Note: the PDK is modified. The flow below ran on ASAP7 with modified .lib files, in which the cells' delays, pin capacitances and power were randomly rescaled. The results are therefore not those of the original ASAP7. The other PDK files (.lef, .gds, wire RC) are unchanged.

[src/rtl/note_tone_gen.sv]
// note_tone_gen: one-hot note + octave + volume -> square tone and PCM stream.
// Ports: clk, rst (async, active-high); i_note one-hot (bit11=C .. bit0=B),
//   i_octave (freq x 2^oct), i_volume (0..15); o_square buzzer tone;
//   o_sample/o_valid/i_ready PCM handshake; o_overrun drop pulse; o_busy.
// Build option: NOTE_TONE_GEN_ENVELOPE_EN adds an attack/sustain/release
//   level envelope stepped every env_step sample ticks.
module note_tone_gen #(
   parameter int clk_mhz    = 50,
   parameter int w_note     = 12,
   parameter int w_sample   = 24,
   parameter int sample_div = 1042,
   parameter int env_step   = 48
) (
   input  logic                clk,
   input  logic                rst,
   input  logic [w_note-1:0]   i_note,
   input  logic [1:0]          i_octave,
   input  logic [3:0]          i_volume,
   output logic                o_square,
   output logic [w_sample-1:0] o_sample,
   output logic                o_valid,
   input  logic                i_ready,
   output logic                o_overrun,
   output logic                o_busy
);

   localparam int SDW = $clog2(sample_div + 1);
   localparam longint unsigned CLK_X100 = 64'(clk_mhz) * 64'd100_000_000;

   // Half period in clocks for octave 4, from frequency in Hz*100.
   function automatic logic [19:0] half_of(input longint unsigned f100);
      longint unsigned q;
      q = CLK_X100 / (64'd2 * f100);
      return q[19:0];
   endfunction

   // Index 0 = C ... 11 = B.
   localparam logic [19:0] HALF [12] = '{
      half_of(64'd26163), half_of(64'd27718), half_of(64'd29366),
      half_of(64'd31113), half_of(64'd32963), half_of(64'd34923),
      half_of(64'd36999), half_of(64'd39200), half_of(64'd41530),
      half_of(64'd44000), half_of(64'd46616), half_of(64'd49388)
   };

`ifdef NOTE_TONE_GEN_ENVELOPE_EN
   localparam int EW = $clog2(env_step + 1);
   typedef enum logic [1:0] {
      S_IDLE, S_ATTACK, S_SUSTAIN, S_RELEASE
   } state_e;
   localparam state_e S_ENTRY = S_ATTACK;
`else
   typedef enum logic {S_IDLE, S_PLAY} state_e;
   localparam state_e S_ENTRY = S_PLAY;
`endif

   state_e              state_q, state_d;
   logic [19:0]         cnt_q, cnt_d;
   logic [19:0]         hp_q, hp_d;
   logic                sq_q, sq_d;
   logic [SDW-1:0]      sdiv_q, sdiv_d;
   logic [w_sample-1:0] sample_q, sample_d;
   logic                valid_q, valid_d;
   logic                ovr_q, ovr_d;

   logic [3:0]          note_cnt;
   logic [19:0]         note_hp;
   logic [19:0]         hp_in;
   logic                note_ok;
   logic                tick;
   logic                wrap;
   logic [3:0]          level;
   logic [w_sample-1:0] amp;

`ifdef NOTE_TONE_GEN_ENVELOPE_EN
   logic [3:0]    level_q, level_d;
   logic [EW-1:0] env_q, env_d;
   logic          step;
`endif

   // Multi-hot vectors are counted so they decode as silence.
   always_comb begin
      note_cnt = '0;
      note_hp  = '0;
      for (int i = 0; i < w_note; i++) begin
         if (i_note[i]) begin
            note_cnt = note_cnt + 4'd1;
            note_hp  = HALF[w_note-1-i];
         end
      end
   end

   assign note_ok = (note_cnt == 4'd1);
   assign hp_in   = note_hp >> i_octave;
   assign tick    = (sdiv_q == SDW'(sample_div - 1));
   assign wrap    = (state_q != S_IDLE) && (cnt_q == hp_q - 20'd1);

`ifdef NOTE_TONE_GEN_ENVELOPE_EN
   assign step  = tick && (env_q == EW'(env_step - 1));
   assign level = level_q;
`else
   assign level = (state_q == S_PLAY) ? i_volume : 4'd0;
`endif

   // Tone: inputs only take effect at a wrap, so halves never glitch.
   always_comb begin
      state_d = state_q;
      cnt_d   = cnt_q + 20'd1;
      hp_d    = hp_q;
      sq_d    = sq_q;
      if (state_q == S_IDLE) begin
         cnt_d = '0;
         sq_d  = 1'b0;
         if (note_ok) begin
            state_d = S_ENTRY;
            hp_d    = hp_in;
         end
      end else if (wrap) begin
         cnt_d = '0;
         sq_d  = ~sq_q;
`ifdef NOTE_TONE_GEN_ENVELOPE_EN
         if (note_ok) hp_d = hp_in;
`else
         if (note_ok) begin
            hp_d = hp_in;
         end else begin
            state_d = S_IDLE;
            sq_d    = 1'b0;
         end
`endif
      end
`ifdef NOTE_TONE_GEN_ENVELOPE_EN
      level_d = level_q;
      env_d   = env_q;
      if (tick) env_d = step ? '0 : env_q + EW'(1);
      unique case (state_q)
         S_IDLE: begin
            level_d = '0;
            env_d   = '0;
         end
         S_ATTACK: begin
            if (wrap && !note_ok) state_d = S_RELEASE;
            else if (level_q >= i_volume) state_d = S_SUSTAIN;
            else if (step) level_d = level_q + 4'd1;
         end
         S_SUSTAIN: begin
            level_d = i_volume;
            if (wrap && !note_ok) state_d = S_RELEASE;
         end
         S_RELEASE: begin
            if (level_q == 4'd0) begin
               state_d = S_IDLE;
               cnt_d   = '0;
               sq_d    = 1'b0;
            end else begin
               if (wrap && note_ok) state_d = S_ATTACK;
               if (step) level_d = level_q - 4'd1;
            end
         end
         default: ;
      endcase
`endif
   end

   // Sample stream: amp = level << (w_sample-5), level 1 -> 0x080000.
   always_comb begin
      sdiv_d   = tick ? '0 : sdiv_q + SDW'(1);
      amp      = {{(w_sample-4){1'b0}}, level} << (w_sample - 5);
      sample_d = sample_q;
      valid_d  = valid_q;
      ovr_d    = 1'b0;
      if (tick) begin
         sample_d = sq_q ? amp : -amp;
         valid_d  = 1'b1;
         ovr_d    = valid_q & ~i_ready;
      end else if (valid_q && i_ready) begin
         valid_d = 1'b0;
      end
   end

   always_ff @(posedge clk or posedge rst) begin
      if (rst) begin
         state_q  <= S_IDLE;
         cnt_q    <= '0;
         hp_q     <= '0;
         sq_q     <= 1'b0;
         sdiv_q   <= '0;
         sample_q <= '0;
         valid_q  <= 1'b0;
         ovr_q    <= 1'b0;
      end else begin
         state_q  <= state_d;
         cnt_q    <= cnt_d;
         hp_q     <= hp_d;
         sq_q     <= sq_d;
         sdiv_q   <= sdiv_d;
         sample_q <= sample_d;
         valid_q  <= valid_d;
         ovr_q    <= ovr_d;
      end
   end

`ifdef NOTE_TONE_GEN_ENVELOPE_EN
   always_ff @(posedge clk or posedge rst) begin
      if (rst) begin
         level_q <= '0;
         env_q   <= '0;
      end else begin
         level_q <= level_d;
         env_q   <= env_d;
      end
   end
`endif

   assign o_square  = sq_q;
   assign o_sample  = sample_q;
   assign o_valid   = valid_q;
   assign o_overrun = ovr_q;
   assign o_busy    = (state_q != S_IDLE);

endmodule
[config.mk]
export PLATFORM = asap7
export DESIGN_NAME = note_tone_gen
export DESIGN_NICKNAME = d
export VERILOG_FILES = /design/src/rtl/note_tone_gen.sv
export SDC_FILE = /design/constraint.sdc
export NUM_CORES = 1
export LEC_CHECK = 0
export ABC_CLOCK_PERIOD_IN_PS = 1155
export BUFFER_PORTS_ARGS = -buffer_cell BUFx2_ASAP7_75t_R
export CAP_MARGIN = 20
export CORE_ASPECT_RATIO = 0.7
export CORE_MARGIN = 1
export CORE_UTILIZATION = 30
export CORNER = TC
export CTS_CLUSTER_SIZE = 10
export DETAILED_ROUTE_END_ITERATION = 8
export PLACE_DENSITY = 0.58
export SYNTH_ARGS = -nofsm -noshare
export SYNTH_HDL_FRONTEND = slang
export SYNTH_SLANG_ARGS = --single-unit
export TC_NLDM_LIB_FILES = /design/modified/asap7sc7p5t_AO_RVT_TT_nldm_211120.lib /design/modified/asap7sc7p5t_INVBUF_RVT_TT_nldm_220122.lib /design/modified/asap7sc7p5t_OA_RVT_TT_nldm_211120.lib /design/modified/asap7sc7p5t_SIMPLE_RVT_TT_nldm_211120.lib /design/modified/asap7sc7p5t_SEQ_RVT_TT_nldm_220123.lib
[constraint.sdc]
# times in ps, capacitances in fF
create_clock -name clk -period 1155 [get_ports clk]
set_input_delay 115.5 -clock clk [delete_from_list [all_inputs] [get_ports clk]]
set_output_delay 115.5 -clock clk [all_outputs]
set_load 0.5 [all_outputs]
[asap7_excerpts/config.mk]
# Excerpt of asap7/config.mk
# The design's config.mk overrides what is set with ?=.
export DONT_USE_CELLS          = *x1p*_ASAP7* *xp*_ASAP7*
export DONT_USE_CELLS          += SDF* ICG*
export IO_PLACER_H             ?= M4
export IO_PLACER_V             ?= M5
export PLACE_DENSITY ?= 0.60
export MIN_ROUTING_LAYER       ?= M2
export MIN_CLK_ROUTING_LAYER   ?= M4
export MAX_ROUTING_LAYER       ?= M7
[asap7_excerpts/tech.lef]
# Excerpt of asap7/lef/asap7_tech_1x_201209.lef
LAYER M2
  TYPE ROUTING ;
  DIRECTION HORIZONTAL ;
  WIDTH 0.018 ;
  PITCH 0.045 0.036 ;
END M2
LAYER M3
  TYPE ROUTING ;
  DIRECTION VERTICAL ;
  PITCH 0.036 ;
  WIDTH 0.018 ;
END M3
LAYER M4
  TYPE ROUTING ;
  DIRECTION HORIZONTAL ;
  PITCH 0.048 ;
  WIDTH 0.024 ;
END M4
LAYER M5
  TYPE ROUTING ;
  DIRECTION VERTICAL ;
  PITCH 0.048 ;
  WIDTH 0.024 ;
END M5
LAYER M6
  TYPE ROUTING ;
  DIRECTION HORIZONTAL ;
  PITCH 0.064 ;
  WIDTH 0.032 ;
END M6
LAYER M7
  TYPE ROUTING ;
  DIRECTION VERTICAL ;
  PITCH 0.064 ;
  WIDTH 0.032 ;
  TYPE ROUTING ;
  DIRECTION VERTICAL ;
END M7
# Excerpt of asap7/lef/asap7sc7p5t_28_R_1x_220121a.lef
SITE asap7sc7p5t
  CLASS CORE ;
  SIZE 0.054 BY 0.270 ;
END asap7sc7p5t
[asap7_excerpts/setRC.tcl]
# Excerpt of asap7/setRC.tcl
# Resistance in kohm and capacitance in fF, per um of wire. Final timing uses extracted values instead.
set_layer_rc -layer M2 -resistance 4.62311E-02 -capacitance 1.84542E-01
set_layer_rc -layer M3 -resistance 3.63251E-02 -capacitance 1.53955E-01
set_layer_rc -layer M4 -resistance 2.03083E-02 -capacitance 1.89434E-01
set_layer_rc -layer M5 -resistance 1.93005E-02 -capacitance 1.71593E-01
set_layer_rc -layer M6 -resistance 1.18619E-02 -capacitance 1.76146E-01
set_layer_rc -layer M7 -resistance 1.25311E-02 -capacitance 1.47030E-01
set_wire_rc -signal -resistance 3.23151E-02 -capacitance 1.73323E-01
set_wire_rc -clock -resistance 5.13971E-02 -capacitance 1.44549E-01
[asap7_excerpts/modified/cells.lib]
/* Modified .lib (not the original ASAP7 values) */
/* Excerpt of the modified library that the flow read. It holds, for a selection of cell families,
   the type with the most total area after synthesis (run 1). Some cells of the worst setup path
   after synthesis (run 1) are included. Some of that path's arcs have their delay table, with only
   the index points near the path's slews and loads. Of an arc's conditions, only those that set its
   delay on the path are kept. The other tables are samples, cut to their first index points. All
   files have the units and conditions of the first. Everything else is left out. */
/* /design/modified/asap7sc7p5t_AO_RVT_TT_nldm_211120.lib (modified) */
library (asap7sc7p5t_AO_RVT_TT_nldm_211120) {
  delay_model : table_lookup;
  capacitive_load_unit (1,ff);
  leakage_power_unit : "1pW";
  time_unit : "1ps";
  voltage_unit : "1V";
  nom_voltage : 0.7;
  lu_table_template (delay_template_7x7_x1) {
    variable_1 : input_net_transition;
    variable_2 : total_output_net_capacitance;
  }
  cell (AO21x1_ASAP7_75t_R) {
    area : 0.08748;
    leakage_power () {
      value : 191.706;
    }
    pin (Y) {
      direction : output;
      function : "(A1 * A2) + (B)";
    }
    pin (A1) {
      direction : input;
      capacitance : 0.622748;
    }
    pin (A2) {
      direction : input;
      capacitance : 0.638422;
    }
    pin (B) {
      direction : input;
      capacitance : 0.639225;
    }
  }
  cell (AO221x1_ASAP7_75t_R) {
    area : 0.1458;
    pin (Y) {
      direction : output;
      function : "(A1 * A2) + (B1 * B2) + (C)";
      timing () {
        related_pin : "C";
        timing_sense : positive_unate;
        timing_type : combinational;
        when : "(A1 * !A2 * B1 * !B2)";
        cell_fall (delay_template_7x7_x1) {
          index_1 ("20, 40");
          index_2 ("0.72, 1.44");
          values ( \
            "39.6379, 43.9763", \
            "45.325, 49.659" \
          );
        }
      }
    }
    pin (A1) {
      direction : input;
      capacitance : 0.528539;
    }
    pin (A2) {
      direction : input;
      capacitance : 0.490119;
    }
    pin (B1) {
      direction : input;
      capacitance : 0.579976;
    }
    pin (B2) {
      direction : input;
      capacitance : 0.543148;
    }
    pin (C) {
      direction : input;
      capacitance : 0.539457;
    }
  }
}
/* /design/modified/asap7sc7p5t_INVBUF_RVT_TT_nldm_220122.lib (modified) */
library (asap7sc7p5t_INVBUF_RVT_TT_nldm_211120) {
  lu_table_template (delay_template_7x7_x1) {
    variable_1 : input_net_transition;
    variable_2 : total_output_net_capacitance;
  }
  cell (BUFx2_ASAP7_75t_R) {
    area : 0.0729;
    leakage_power () {
      value : 195.089;
    }
    pin (Y) {
      direction : output;
      function : "A";
      timing () {
        related_pin : "A";
        timing_sense : positive_unate;
        timing_type : combinational;
        cell_fall (delay_template_7x7_x1) {
          index_1 ("5, 10, 20");
          index_2 ("2.88, 5.76, 11.52");
          values ( \
            "24.7454, 30.7976, 41.9275", \
            "26.7084, 32.7613, 43.8918", \
            "30.842, 36.8178, 48.0656" \
          );
        }
      }
    }
    pin (A) {
      direction : input;
      capacitance : 0.470166;
    }
  }
  cell (INVx1_ASAP7_75t_R) {
    area : 0.04374;
    leakage_power () {
      value : 47.0661;
    }
    pin (Y) {
      direction : output;
      function : "!A";
      timing () {
        related_pin : "A";
        timing_sense : negative_unate;
        timing_type : combinational;
        cell_rise (delay_template_7x7_x1) {
          index_1 ("5, 10, 20");
          index_2 ("0.72, 1.44");
          values ( \
            "10.637, 15.1555", \
            "13.397, 17.8885", \
            "17.8535, 23.5136" \
          );
        }
      }
    }
    pin (A) {
      direction : input;
      capacitance : 0.564134;
    }
  }
}
/* /design/modified/asap7sc7p5t_OA_RVT_TT_nldm_211120.lib (modified) */
library (asap7sc7p5t_OA_RVT_TT_nldm_211120) {
  lu_table_template (delay_template_7x7_x1) {
    variable_1 : input_net_transition;
    variable_2 : total_output_net_capacitance;
  }
  power_lut_template (power_template_7x7_x1) {
    variable_1 : input_transition_time;
    variable_2 : total_output_net_capacitance;
  }
  cell (OA21x2_ASAP7_75t_R) {
    area : 0.10206;
    leakage_power () {
      value : 186.713;
    }
    pin (Y) {
      direction : output;
      function : "(A1 * B) + (A2 * B)";
      timing () {
        related_pin : "B";
        timing_sense : positive_unate;
        timing_type : combinational;
        when : "(A1 * !A2)";
        cell_rise (delay_template_7x7_x1) {
          index_1 ("40, 80, 160");
          index_2 ("1.44, 2.88");
          values ( \
            "41.0133, 46.2139", \
            "49.5498, 54.8919", \
            "61.4774, 67.0726" \
          );
        }
      }
      internal_power () {
        related_pin : "B";
        when : "(!A1 * A2)";
        rise_power (power_template_7x7_x1) {
          index_1 ("5, 10, 20");
          index_2 ("1.44, 2.88");
          values ( \
            "0.142455, 0.149339", \
            "0.139418, 0.146094", \
            "0.135986, 0.139076" \
          );
        }
      }
    }
    pin (A1) {
      direction : input;
      capacitance : 0.621246;
    }
    pin (A2) {
      direction : input;
      capacitance : 0.655078;
    }
    pin (B) {
      direction : input;
      capacitance : 0.641372;
    }
  }
}
/* /design/modified/asap7sc7p5t_SIMPLE_RVT_TT_nldm_211120.lib (modified) */
library (asap7sc7p5t_SIMPLE_RVT_TT_nldm_211120) {
  lu_table_template (delay_template_7x7_x1) {
    variable_1 : input_net_transition;
    variable_2 : total_output_net_capacitance;
  }
  power_lut_template (power_template_7x7_x1) {
    variable_1 : input_transition_time;
    variable_2 : total_output_net_capacitance;
  }
  cell (AND3x1_ASAP7_75t_R) {
    area : 0.08748;
    leakage_power () {
      value : 139.049;
    }
    pin (Y) {
      direction : output;
      function : "(A * B * C)";
      timing () {
        related_pin : "A";
        timing_sense : positive_unate;
        timing_type : combinational;
        cell_rise (delay_template_7x7_x1) {
          index_1 ("5, 10, 20");
          index_2 ("0.72, 1.44");
          values ( \
            "40.5209, 47.5184", \
            "42.9182, 50.0031", \
            "48.2204, 55.1017" \
          );
        }
      }
    }
    pin (A) {
      direction : input;
      capacitance : 0.524882;
    }
    pin (B) {
      direction : input;
      capacitance : 0.492183;
    }
    pin (C) {
      direction : input;
      capacitance : 0.491538;
    }
  }
  cell (FAx1_ASAP7_75t_R) {
    area : 0.20412;
    pin (CON) {
      direction : output;
      function : "(!A * !B) + (!A * !CI) + (!B * !CI)";
    }
    pin (SN) {
      direction : output;
      function : "(A * B * !CI) + (A * !B * CI) + (!A * B * CI) + (!A * !B * !CI)";
      timing () {
        related_pin : "CI";
        timing_sense : non_unate;
        timing_type : combinational;
        cell_rise (delay_template_7x7_x1) {
          index_1 ("20, 40");
          index_2 ("0.72, 1.44, 2.88");
          values ( \
            "59.2567, 79.2679, 118.242", \
            "67.4068, 88.4827, 128.084" \
          );
        }
      }
    }
    pin (A) {
      direction : input;
      capacitance : 1.6808;
    }
    pin (B) {
      direction : input;
      capacitance : 1.83697;
    }
    pin (CI) {
      direction : input;
      capacitance : 1.3749;
    }
  }
  cell (MAJx2_ASAP7_75t_R) {
    area : 0.13122;
    leakage_power () {
      value : 210.406;
    }
    pin (Y) {
      direction : output;
      function : "(A * B) + (A * C) + (B * C)";
    }
    pin (A) {
      direction : input;
      capacitance : 0.549809;
    }
    pin (B) {
      direction : input;
      capacitance : 1.03749;
    }
    pin (C) {
      direction : input;
      capacitance : 0.882289;
    }
  }
  cell (NAND2x1_ASAP7_75t_R) {
    area : 0.08748;
    leakage_power () {
      value : 83.0243;
    }
    pin (Y) {
      direction : output;
      function : "(!A) + (!B)";
      timing () {
        related_pin : "B";
        timing_sense : negative_unate;
        timing_type : combinational;
        cell_rise (delay_template_7x7_x1) {
          index_1 ("10, 20");
          index_2 ("0.72, 1.44");
          values ( \
            "19.4094, 25.152", \
            "25.419, 32.0496" \
          );
        }
      }
    }
    pin (A) {
      direction : input;
      capacitance : 0.752539;
    }
    pin (B) {
      direction : input;
      capacitance : 0.752652;
    }
  }
  cell (NOR2x1_ASAP7_75t_R) {
    area : 0.08748;
    leakage_power () {
      value : 82.0628;
    }
    pin (Y) {
      direction : output;
      function : "(!A * !B)";
      timing () {
        related_pin : "B";
        timing_sense : negative_unate;
        timing_type : combinational;
        cell_fall (delay_template_7x7_x1) {
          index_1 ("20, 40");
          index_2 ("0.72, 1.44, 2.88");
          values ( \
            "18.1073, 22.9929, 30.7939", \
            "23.6814, 30.3403, 40.6167" \
          );
        }
      }
    }
    pin (A) {
      direction : input;
      capacitance : 0.791074;
    }
    pin (B) {
      direction : input;
      capacitance : 0.803572;
    }
  }
  cell (OR3x1_ASAP7_75t_R) {
    area : 0.08748;
    leakage_power () {
      value : 89.8957;
    }
    pin (Y) {
      direction : output;
      function : "(A) + (B) + (C)";
    }
    pin (A) {
      direction : input;
      capacitance : 0.561934;
    }
    pin (B) {
      direction : input;
      capacitance : 0.525409;
    }
    pin (C) {
      direction : input;
      capacitance : 0.525681;
    }
  }
  cell (OR4x1_ASAP7_75t_R) {
    area : 0.10206;
    pin (Y) {
      direction : output;
      function : "(A) + (B) + (C) + (D)";
      timing () {
        related_pin : "B";
        timing_sense : positive_unate;
        timing_type : combinational;
        cell_fall (delay_template_7x7_x1) {
          index_1 ("5, 10, 20");
          index_2 ("2.88, 5.76");
          values ( \
            "58.0739, 72.3063", \
            "59.3775, 73.6149", \
            "62.1762, 76.4246" \
          );
        }
      }
    }
    pin (A) {
      direction : input;
      capacitance : 0.566366;
    }
    pin (B) {
      direction : input;
      capacitance : 0.524262;
    }
    pin (C) {
      direction : input;
      capacitance : 0.520388;
    }
    pin (D) {
      direction : input;
      capacitance : 0.53887;
    }
  }
  cell (TIEHIx1_ASAP7_75t_R) {
    area : 0.04374;
    leakage_power () {
      value : 0.850528;
    }
    pin (H) {
      direction : output;
      function : "1";
    }
  }
  cell (XNOR2x2_ASAP7_75t_R) {
    area : 0.16038;
    pin (Y) {
      direction : output;
      function : "(A * B) + (!A * !B)";
      timing () {
        related_pin : "B";
        timing_sense : negative_unate;
        timing_type : combinational;
        when : "!A";
        cell_rise (delay_template_7x7_x1) {
          index_1 ("10, 20, 40");
          index_2 ("1.44, 2.88");
          values ( \
            "56.2037, 62.4036", \
            "61.845, 68.0918", \
            "71.1944, 77.4356" \
          );
        }
      }
    }
    pin (A) {
      direction : input;
      capacitance : 0.748944;
    }
    pin (B) {
      direction : input;
      capacitance : 0.724068;
    }
  }
  cell (XOR2x2_ASAP7_75t_R) {
    area : 0.16038;
    leakage_power () {
      value : 222.544;
    }
    pin (Y) {
      direction : output;
      function : "(A * !B) + (!A * B)";
      internal_power () {
        related_pin : "B";
        when : "!A";
        rise_power (power_template_7x7_x1) {
          index_1 ("5, 10, 20");
          index_2 ("1.44, 2.88");
          values ( \
            "0.178253, 0.183828", \
            "0.17573, 0.181613", \
            "0.173221, 0.178459" \
          );
        }
      }
    }
    pin (A) {
      direction : input;
      capacitance : 0.709044;
    }
    pin (B) {
      direction : input;
      capacitance : 0.748464;
    }
  }
}
/* /design/modified/asap7sc7p5t_SEQ_RVT_TT_nldm_220123.lib (modified) */
library (asap7sc7p5t_SEQ_RVT_TT_nldm_220123) {
  lu_table_template (delay_template_7x7) {
    variable_1 : input_net_transition;
    variable_2 : total_output_net_capacitance;
  }
  power_lut_template (passive_power_template_7x1) {
    variable_1 : input_transition_time;
  }
  cell (DFFASRHQNx1_ASAP7_75t_R) {
    area : 0.37908;
    leakage_power () {
      value : 340.495;
    }
    pin (QN) {
      direction : output;
      function : "IQN";
      timing () {
        related_pin : "CLK";
        timing_sense : non_unate;
        timing_type : rising_edge;
        cell_rise (delay_template_7x7) {
          index_1 ("5, 10, 20");
          index_2 ("0.72, 1.44");
          values ( \
            "80.0062, 88.0973", \
            "82.6967, 90.7851", \
            "87.9311, 96.0465" \
          );
        }
      }
    }
    pin (CLK) {
      direction : input;
      capacitance : 0.532334;
      internal_power () {
        when : "(!D * !RESETN * !SETN * !QN)";
        rise_power (passive_power_template_7x1) {
          index_1 ("5, 10");
          values ( \
            "0.339108, 0.335417" \
          );
        }
      }
    }
    pin (D) {
      direction : input;
      capacitance : 0.645931;
    }
    pin (RESETN) {
      direction : input;
      capacitance : 0.850758;
    }
    pin (SETN) {
      direction : input;
      capacitance : 1.24137;
    }
    ff (IQN,IQNN) {
      clear : "!SETN";
      clocked_on : "CLK";
      next_state : "!D";
      preset : "!RESETN";
    }
  }
}
The following results are with the modified .lib, not the original.
; Word-level counts from Yosys, hierarchy flattened
; Cells that the tools add are included.
[totals]
register_bits = 79
latch_bits = 0
ram_bits = 0
mem_bits_ro = 0
in_bits = 21
out_inout_bits = 28
word_cells = 75
n_memories = 0
[classes]
n_addsub = 15
n_mul = 0
div_mod_pow = 0
order_cmp = 0
eq_ne = 4
shift = 1
mux = 41
bitwise = 3
n_reduce_logical = 3
[op_table]
columns = cell, n
row1 = 20-bit 2-to-1 mux, 14
row2 = 16-bit 2-to-1 mux, 3
row3 = 4-bit 2-to-1 mux, 12
row4 = "4-bit by 1-bit adder with 4-bit output, second input constant", 11
row5 = 24-bit 2-to-1 mux, 1
row6 = 23-bit negation with 24-bit output, 1
row7 = "20-bit by 1-bit adder with 20-bit output, second input constant", 1
row8 = 20-bit == test, 1
row9 = 20-bit by 2-bit right shift with 20-bit output, 1
row10 = "20-bit by 1-bit subtractor with 20-bit output, second input constant", 1
row11 = "11-bit by 1-bit adder with 11-bit output, second input constant", 1
row12 = "11-bit == test, second input constant", 1
row13 = 11-bit 2-to-1 mux, 1
row14 = 1-bit 2-to-1 mux, 10
row15 = "4-bit by 1-bit == test with 1-bit output, second input constant", 1
row16 = 1-bit logical AND, 2
row17 = "2-bit by 1-bit != test with 1-bit output, second input constant", 1
row18 = 1-bit NOT, 2
row19 = 2-bit nonzero test, 1
row20 = 1-bit AND, 1

; Depth between registers and ports, before layout
; Gate-level depths: netlist (run 1).
[logic_depth]
depth_word = 27
depth_mapped = 15
mapped_depth_nobuf = 13

; Worst setup path before layout (run 1)
; OpenSTA, ideal clock, no wires.
[synth_path]
kind = input to register
from = input port i_note[1]
to = register hp_q[5]
setup_ps = 35.2
arrival_ps = 904.1
required_ps = 1119.8
setup_slack_ps = 215.7
cell_stages = 15
n_path_buf = 2
path_cell_list = BUFx2 -> XOR2x2 -> XOR2x2 -> XNOR2x1 -> XNOR2x2 -> FAx1 -> XNOR2x2 -> XNOR2x2 -> NOR2x1 -> AO221x1 -> AO21x1 -> OR4x1 -> BUFx6f -> NAND2x1 -> OA21x2
[synth_between]
elab_chain_cells = 25
word_cells_on_any_way = 37
cone_classes = 10 x add/sub / 1 x eq/ne / 1 x shift / 25 x mux
[synth_rtl]
columns = element, line
row1 = from (decl), 16  ; input logic [w_note-1:0] i_note,
row2 = 4-bit 2-to-1 mux, 85  ; if (i_note[i]) begin
row3 = 4-bit by 1-bit adder with 4-bit output, 86  ; note_cnt = note_cnt + 4'd1;
row4 = 4-bit 2-to-1 mux, 85
row5 = 4-bit by 1-bit adder with 4-bit output, 86
row6 = 4-bit 2-to-1 mux, 85
row7 = 4-bit by 1-bit adder with 4-bit output, 86
row8 = 4-bit 2-to-1 mux, 85
row9 = 4-bit by 1-bit adder with 4-bit output, 86
row10 = [9 not listed], -
row11 = 4-bit by 1-bit adder with 4-bit output, 86
row12 = 4-bit 2-to-1 mux, 85
row13 = 4-bit by 1-bit adder with 4-bit output, 86
row14 = 4-bit 2-to-1 mux, 85
row15 = 4-bit by 1-bit == test with 1-bit output, 92  ; assign note_ok = (note_cnt == 4'd1);
row16 = 20-bit 2-to-1 mux (*), "113, 123"
row17 = 20-bit 2-to-1 mux, 117  ; end else if (wrap) begin
row18 = 20-bit 2-to-1 mux (*), 110  ; if (state_q == S_IDLE) begin
row19 = to (signal assigned), 193  ; hp_q <= hp_d;
row20 = to (decl), 58  ; logic [19:0] hp_q, hp_d;
; Every way passes the cells marked *; elsewhere a longest branch is shown, timed or not. The select of a mux whose other input is x is not followed.
; A chain may end at the register's enable or synchronous reset.

; Final worst setup path (run 1)
[layout_path]
from = register hp_q[0]
to = register hp_q[10]
[layout_between]
elab_chain_cells = 4
[layout_rtl]
columns = element, line
row1 = 20-bit by 1-bit subtractor with 20-bit output, 95  ; assign wrap = (state_q != S_IDLE) && (cnt_q == hp_q - 20'd1);
row2 = 20-bit == test, 95
row3 = 1-bit logical AND, 95
row4 = 2-bit by 1-bit != test with 1-bit output (no source line), -
; No other way between the ends.

; Use of the excerpt's cells after synthesis (run 1)
[synth_cell_usage]
columns = lib_cell, n, total_area_um2
row1 = DFFASRHQNx1, 57, 21.608
row2 = XOR2x2, 26, 4.170
row3 = OA21x2, 40, 4.082
row4 = XNOR2x2, 22, 3.528
row5 = NAND2x1, 38, 3.324
row6 = AO21x1, 37, 3.237
row7 = AND3x1, 35, 3.062
row8 = BUFx2, 41, 2.989
row9 = NOR2x1, 26, 2.274
row10 = OR3x1, 26, 2.274
row11 = INVx1, 37, 1.618
row12 = OR4x1, 6, 0.612
row13 = MAJx2, 3, 0.394
row14 = AO221x1, 2, 0.292
row15 = FAx1, 1, 0.204
row16 = TIEHIx1, 1, 0.044
row17 = other types (22), 107, 12.087
row18 = all cells, 505, 65.800

; Cell delays on the worst setup path before layout (run 1)
; OpenSTA, ideal clock, no wires.
[synth_path_start]
kind = input to register
port_arrival_ps = 115.5
[synth_path_arcs]
columns = lib_cell, arc, edge_in_out, input_transition_ps, load_fF, arc_delay_ps, t_out_ps
row1 = BUFx2, A->Y, fall->fall, 0.0, 6.40, 30.1, 145.6
row2 = XOR2x2, A->Y, fall->fall, 29.6, 1.39, 63.8, 209.4
row3 = XOR2x2, B->Y, fall->rise, 22.6, 2.03, 75.7, 285.0
row4 = XNOR2x1, A->Y, rise->rise, 28.9, 2.10, 56.0, 341.0
row5 = XNOR2x2, B->Y, rise->fall, 54.6, 1.37, 83.3, 424.3
row6 = FAx1, CI->SN, fall->rise, 22.8, 1.29, 76.3, 500.6
row7 = XNOR2x2, B->Y, rise->fall, 76.5, 1.13, 87.9, 588.5
row8 = XNOR2x2, B->Y, fall->rise, 22.0, 1.38, 62.5, 651.0
row9 = NOR2x1, B->Y, rise->fall, 23.6, 0.54, 17.8, 668.8
row10 = AO221x1, C->Y, fall->fall, 33.5, 0.64, 43.0, 711.8
row11 = AO21x1, B->Y, fall->fall, 14.3, 1.08, 29.6, 741.4
row12 = OR4x1, B->Y, fall->fall, 14.7, 3.59, 64.2, 805.6
row13 = BUFx6f, A->Y, fall->fall, 43.3, 7.00, 35.8, 841.5
row14 = NAND2x1, B->Y, fall->rise, 15.9, 0.64, 22.3, 863.7
row15 = OA21x2, B->Y, rise->rise, 50.6, 0.65, 40.4, 904.1
[synth_path_end]
arrival_ps = 904.1
required_ps = 1119.8
setup_slack_ps = 215.7

The following results are with the modified .lib, not the original.
==> results.tsv, run 1 <==
metric	value	unit
path depth of the worst reg2reg path	11	
maximum capacitance violations	0	
Critical Path RT	1201	ps
Final Critical Period	940.7	ps
period utilization	81.45	%
latest clock arrival within the worst-skew pair	72	ps
all-layer global routing usage	5.107	%
Final Core Density	33.51	%
Slew headroom	28.45	%
Max stage delay cell, worst path	AND4x1	
drt first pass iters	3	
Achievable Freq	1.063	GHz
via count	4502	
Die Span Y	14.39	µm
PostCTS Resize Cnt	0	
worst flop-to-flop path startpoint	hp_q[0]	
DRC viols	0	
Placeable Area	214.5	µm²
crit start category	flop	
n_diodes	0	
leak pwr	63.26	nW
Placed Area	70.47	µm²
share of cells above drive strength 1	32.24	%
R2R setup slack	214	ps
CTS tree	done	
first-pass GRT wire length	1.938	mm
num ports	49	
Final Hold Viols	0	
Least-Margin Pin Slew	229.0	ps
reg2reg end	hp_q[10]	
commonest register cell after synthesis	DFFASRHQNx1	
# Post-CTS Setup Buffers	0	
crit path buf inv count	1	
CTS buffer count	9	
Ys Warns	1	
worst-path fanout max	32	
Post-Synthesis Cells	505	
Slew Limit Fails	0	
htree depth	3	
Detail Placement HPWL	897.3	µm
Via density	6.719	
DRT antenna net count	0	
Seq/Total Area, Yosys	32.84	%
Mapped Avg Cell Area	0.1303	µm²
Die ar.	283.5	µm²
CP endpoint kind	flop	
Fin Hold WS	68.22	ps
PD cells	2095	nW/µm²
ys async rst share	100.0	%
RSZ-0062 raised after global routing	false	
Port-buffer cells	29	
slowest stage delay, CP	139	ps
filler instances	1015	
Setup Crit Path Kind	flop to flop	
vias in the first global route	4179	
largest net degree at the start of global routing	58	
crit path from	hp_q[0]	
Clock Skews	4.710	ps
Routed WL	1.168	mm
Worst path depth	11	
Setup crit end	hp_q[10]	
worst vdd ir	0.7222	mV
clk root buf	BUFx4	
CTS Buffer Depth	2	
Layout Nets	598	
dpl cells	655	
Syn-to-layout area delta	9.261	%
delay-heaviest family, CP	simple AND/OR/NAND/NOR gates	
TNS Setup	0	ps
synthesized cell area	65.80	µm²
Final Cell Area	71.89	µm²
post-synthesis register bit count	57	
Routed wire per std cell	1.743	µm
Reg clk slew, reported paths	27	ps
Sink Count	57	
Hold Path Class	primary input to flop	
final non-filler cell total	670	
die width	19.70	µm
status	finished clean	
Rows	45	
CP Data Arrival Time	986	ps
library cells used by synthesis	38	
hold buffers post-CTS	0	
Starting Density	30.67	%
total grt overflow	0	
cells along the critical path	AND4x1 > AND3x2 > AND3x1 > AND2x2 > XNOR2x1 > AND5x2 > NOR2x2 > OR4x1 > BUFx3 > NAND2x1 > OA21x2	
GPL Wtd Cong	0.5572	
initial drt markers	73	
Final Setup Violations	0	
## through the flow
step	total power [W]	setup slack [ps]
2_1_floorplan	0.0001119	215.7
3_3_place_gp	0.0001146	162.8
3_5_place_dp	0.0001153	148.1
4_1_cts	0.0001515	215.7
5_1_grt	0.0001571	175.5
6_report	0.0001506	214.3
## cells in the mapped netlist (2+ instances only)
cell type,n,area [µm²]
AOI21x1,5,0.5832
AO221x1,2,0.2916
OA21x2,40,4.082
AO22x1,4,0.5249
AND3x1,35,3.062
XNOR2x2,22,3.528
OA211x2,12,1.400
OR2x2,15,1.312
AND5x1,4,0.4666
AO21x1,37,3.237
MAJx2,3,0.3937
BUFx6f,3,0.4374
AND4x1,10,1.021
OR3x1,26,2.274
OR4x1,6,0.6124
INVx1,37,1.618
NAND2x1,38,3.324
XNOR2x1,2,0.3499
BUFx2,41,2.989
NOR3x1,2,0.3208
NOR2x1,26,2.274
DFFASRHQNx1,57,21.61
XOR2x2,26,4.170
AND2x2,17,1.487
AOI211x1,4,0.6998
OAI21x1,19,2.216
## registers in the layout, indices dropped and copies added (netlist names)
signal / cells
cnt_q: 20
o_sample: 5
hp_q: 17
o_square: 1
o_busy: 1
sdiv_q: 11
o_valid: 1
o_overrun: 1
## routing by layer
| metal | vias up | GRT usage [%] | wire (µm) |
|---|---|---|---|
| M7 | - | 0 | 0 |
| M6 | 0 | 0 | 0 |
| M5 | 0 | 0.6231 | 20 |
| M4 | 33 | 2.112 | 98 |
| M3 | 208 | 9.048 | 511 |
| M2 | 2499 | 13.23 | 538 |
| M1 | 1762 | - | - |
## worst register-to-register path: cells and delay by family (launching register included)
kind / cells / stage delay (ps)
buffers and inverters: 1 / 50
DFF: 1 / 124
and+or+nand+nor: 8 / 653
AOI/OAI and AO/OA: 1 / 43
xor gates and xnor gates: 1 / 45
## area by class of cell
| cell class | instances | area, µm² | area share [%] |
|---|---|---|---|
| Clock buffer | 9 | 0.9185 | 1.278 |
| Multi-Input combinational cell | 363 | 38.91 | 54.13 |
| Timing Repair Buffer | 31 | 2.289 | 3.184 |
| Tap cell | 90 | 2.624 | 3.650 |
| Tie cell | 76 | 3.324 | 4.624 |
| Sequential cell | 57 | 21.61 | 30.05 |
| Clock inverter | 6 | 0.5103 | 0.7098 |
| Inverter | 38 | 1.706 | 2.373 |
## cells by family after synthesis
group	count (synthesis)	share of synthesized area, %
compound gates	124	20.03
xor+xnor	50	12.23
fa+ha+maj	4	0.9085
buf+inv	83	7.888
flops	57	32.84
other cells	2	0.1329
simple gates	185	25.97
## worst min path at each step
stage                      to  cells after the start       from
floorplan            hp_q[16]                      1   hp_q[16]
global placement    sdiv_q[0]                      0  sdiv_q[0]
detailed placement   hp_q[16]                      1   hp_q[16]
CTS                   o_valid                      3    i_ready
global route          o_valid                      3    i_ready
finish                o_valid                      3    i_ready
## placed cells by master (no fill, tap or decap), types with 2 or more instances in the layout
cell and n:
MAJx2 3, INVx5 2, BUFx3 2, OA211x2 12, AND5x1 4, AOI211x1 4
TIEHIx1 57, DFFASRHQNx1 57, BUFx2 29, INVx3 4, XNOR2x2 22, NAND2x1 38
OAI21x1 19, AND2x2 17, XNOR2x1 2, OR3x1 26, NOR3x1 2, NOR2x1 26
AND4x1 10, AO221x1 2, OA21x2 40, AOI21x1 5, AND3x1 35, INVx1 36
OR2x2 15, TIELOx1 19, AO22x1 4, OR4x1 6, BUFx4 9, XOR2x2 26
AO21x1 37
## power breakdown
group / switching [W] / total, W / internal, W
sequential: 0.00000597 / 0.0000668 / 0.0000609
combinational: 0.0000223 / 0.0000466 / 0.0000243
clock: 0.0000248 / 0.0000371 / 0.0000123
total: 0.0000531 / 0.000151 / 0.0000975
Power figures use the tool's default switching activity.
==> inputs of run 2 (changes only) <==
--- a/config.mk
+++ b/config.mk
@@ -5,7 +5,7 @@
 export SDC_FILE = /design/constraint.sdc
 export NUM_CORES = 1
 export LEC_CHECK = 0
-export ABC_CLOCK_PERIOD_IN_PS = 1155
+export ABC_CLOCK_PERIOD_IN_PS = 855
 export BUFFER_PORTS_ARGS = -buffer_cell BUFx2_ASAP7_75t_R
 export CAP_MARGIN = 20
 export CORE_ASPECT_RATIO = 0.7
@@ -14,7 +14,7 @@
 export CORNER = TC
 export CTS_CLUSTER_SIZE = 10
 export DETAILED_ROUTE_END_ITERATION = 8
-export PLACE_DENSITY = 0.58
+export PLACE_DENSITY = 0.6
 export SYNTH_ARGS = -nofsm -noshare
 export SYNTH_HDL_FRONTEND = slang
 export SYNTH_SLANG_ARGS = --single-unit
==> constraint.sdc (replaced) <==
# times in ps, capacitances in fF
create_clock -name clk -period 855 [get_ports clk]
set_input_delay 85.5 -clock clk [delete_from_list [all_inputs] [get_ports clk]]
set_output_delay 85.5 -clock clk [all_outputs]
set_load 0.5 [all_outputs]
The following results are with the modified .lib, not the original.
==> run 2 against run 1 <==
Design area increased by 3.4%. Via count grew 3.6%. Sequential power up 32%. Wire length fell by 0.60%. Critical path depth rose by 4. Worst setup slack got worse by 190 ps. Sequential share of layout area down 1.0 points. Clock skew up 0.26 ps. Clock power is 46% higher. Combinational power rose by 53%. Critical path type is now primary input to flop. Critical endpoint is now hp_q[7]. Largest cell class unchanged.
==> results.tsv, run 2 (synthesis gave the netlist of run 1 again) <==
metric	value	unit	change
Worst Hold Launch	i_ready		
largest net degree at the start of global routing	58		unchanged
status	finished clean		
worst-path fanout max	27		-16%
RSZ-0062 raised after global routing	false		
most frequent cells in the layout	DFFASRHQNx1, TIEHIx1, OA21x2		
Detail Placement HPWL	927.3	µm	+3.3%
period utilization	97.28	%	
Achievable Freq	1.202	GHz	
M2 WL	505	µm	-6.1%
Psw	0.00007353	W	+39%
first-pass GRT wire length	1.938	mm	unchanged
worst flop-to-flop path startpoint	hp_q[3]		
Clock Skews	4.972	ps	+0.2624 ps
Clk network pwr share	25.3	%	+0.7 points
Final Hold Viols	0		unchanged
drt first pass iters	4		+1
P_int	0.0001402	W	+44%
Critical Path RT	900	ps	-301 ps
CP endpoint kind	flop		
Multi-input gate area	39.44	µm²	+1.3%
Starting Density	30.67	%	unchanged
final non-filler cell total	690		+3.0%
clk root buf	BUFx4		
n_diodes	0		unchanged
CTS buffer count	9		unchanged
Reg clk slew, reported paths	26	ps	about the same
Routed WL	1.161	mm	-0.60%
Sink Count	57		unchanged
Most flops, register	cnt_q		
Slew Limit Fails	0		unchanged
crit start category	primary input		
max reg flops	20		unchanged
via count	4664		+3.6%
Rows	45		unchanged
Least-Margin Pin Slew	221.9	ps	-7.064 ps
Die Span Y	14.39	µm	unchanged
Layout Nets	617		+3.2%
Top Registers	cnt_q x20, hp_q x17, sdiv_q x11		
Die ar.	283.5	µm²	unchanged
Port-buffer cells	29		unchanged
all-layer global routing usage	5.100	%	-0.0071 points
filler instances	1014		-0.099%
Net Sw Frac	34.40	%	-0.84 points
crit path from	i_note[2]		
DRT antenna net count	0		unchanged
worst vdd ir	0.6451	mV	-11%
DRC viols	0		unchanged
initial drt markers	116		+59%
M4 routed WL	96	µm	-2.0%
# Post-CTS Setup Buffers	0		unchanged
leak pwr	68.57	nW	+8.4%
Final Setup Violations	0		unchanged
Final Core Density	34.66	%	+1.1 points
hold buffers post-CTS	0		unchanged
maximum capacitance violations	0		unchanged
Gate power share	33.3	%	+2.3 points
dpl cells	674		+2.9%
Setup Crit Path Kind	primary input to flop		
share of cells above drive strength 1	36.00	%	+3.8 points
PD cells	2875	nW/µm²	+37%
sequential power share	41.3	%	-3.1 points
Via density	6.759		+0.60%
vias in the first global route	4194		+0.36%
total grt overflow	0		unchanged
die width	19.70	µm	unchanged
latest clock arrival within the worst-skew pair	73	ps	about the same
PostCTS Resize Cnt	0		unchanged
CTS tree	done		
Syn-to-layout area delta	13.01	%	
Final Critical Period	831.7	ps	
CP Data Arrival Time	876	ps	-110 ps
Routed wire per std cell	1.683	µm	-3.5%
CTS Buffer Depth	2		unchanged
Hold Path Class	primary input to flop		
Sequential cell area	21.61	µm²	unchanged
Slew headroom	30.66	%	+2.2 points
M3 Routed Length	530	µm	+3.7%
num ports	49		unchanged
GPL Wtd Cong	0.5885		+5.6%
Placeable Area	214.5	µm²	unchanged
htree depth	3		unchanged
==> run 2: cell types whose count changed in the layout (fill, tap and decap cells not counted) <==
cell / delta
NAND2x2: +9
NAND2x1: -9
BUFx10: +1
INVx3: -1
BUFx6f: +1
BUFx3: +19
==> run 2: worst paths after layout <==
| kind | end | slack (ps) | cells after the start |
|---|---|---|---|
| setup / recovery | hp_q[7] | 23 | 15 |
| hold / removal | o_valid | 39 | 3 |
| setup reg to reg | hp_q[7] | 36 | 11 |
| hold reg to reg | hp_q[16] | 98 | 1 |
| max in group asynchronous | cnt_q[2] | 742 | 3 |
| min in group asynchronous | sdiv_q[7] | 59 | 3 |
==> run 2: worst max-delay path, stage by stage <==
cell and delay (ps):
BUFx2 19, XOR2x2 53, XOR2x2 73, XNOR2x1 50, XNOR2x2 85, FAx1 80, XNOR2x2 96, XNOR2x2 64
NOR2x1 19, AO221x1 45, AO21x1 30, OR4x1 52, BUFx6f 38, NAND2x1 38, OA21x2 40
==> run 2: layout make-up <==
class / instances / area share [%]
clock buffers: 11 / 1.627
multi-input cells: 363 / 53.04
inverters: 38 / 2.294
tie cells: 76 / 4.471
well taps: 90 / 3.529
repair buffers: 50 / 5.392
clock inverters: 5 / 0.5882
flip-flops and latches: 57 / 29.06
==> run 2: layer usage <==
layer / up-vias / GRT usage (%) / share of wire, %
M5: 0 / 0.9419 / 2.5
M7: - / 0 / 0
M6: 0 / 0 / 0
M2: 2586 / 12.81 / 43
M1: 1802 / - / -
M3: 234 / 9.283 / 46
M4: 42 / 1.919 / 8.3
==> run 2: power groups by stage <==
stage | logic, W | clock network (W) | registers (W)
detailed placement | 0.0000711 | 0 | 0.0000908
global route | 0.0000749 | 0.0000580 | 0.0000889
CTS | 0.0000712 | 0.0000550 | 0.0000884
global placement | 0.0000700 | 0 | 0.0000907
floorplan | 0.0000620 | 0 | 0.0000912
finish | 0.0000712 | 0.0000542 | 0.0000884
==> run 2: per-stage QoR <==
stage                     hold slack (ps)   power, W  worst slack, ps  TNS, ps  area [µm²]
after floorplan                     92.27  0.0001532           -40.33   -598.0       69.94
after global placement              97.69  0.0001607           -50.86   -772.8       72.71
after detailed placement            99.39  0.0001619           -60.89   -908.7       72.71
after global routing                34.66  0.0002218           0.9696        0       74.36
after CTS                           37.21  0.0002146            21.38        0       74.36
final                               38.77  0.0002138            23.28        0       74.36
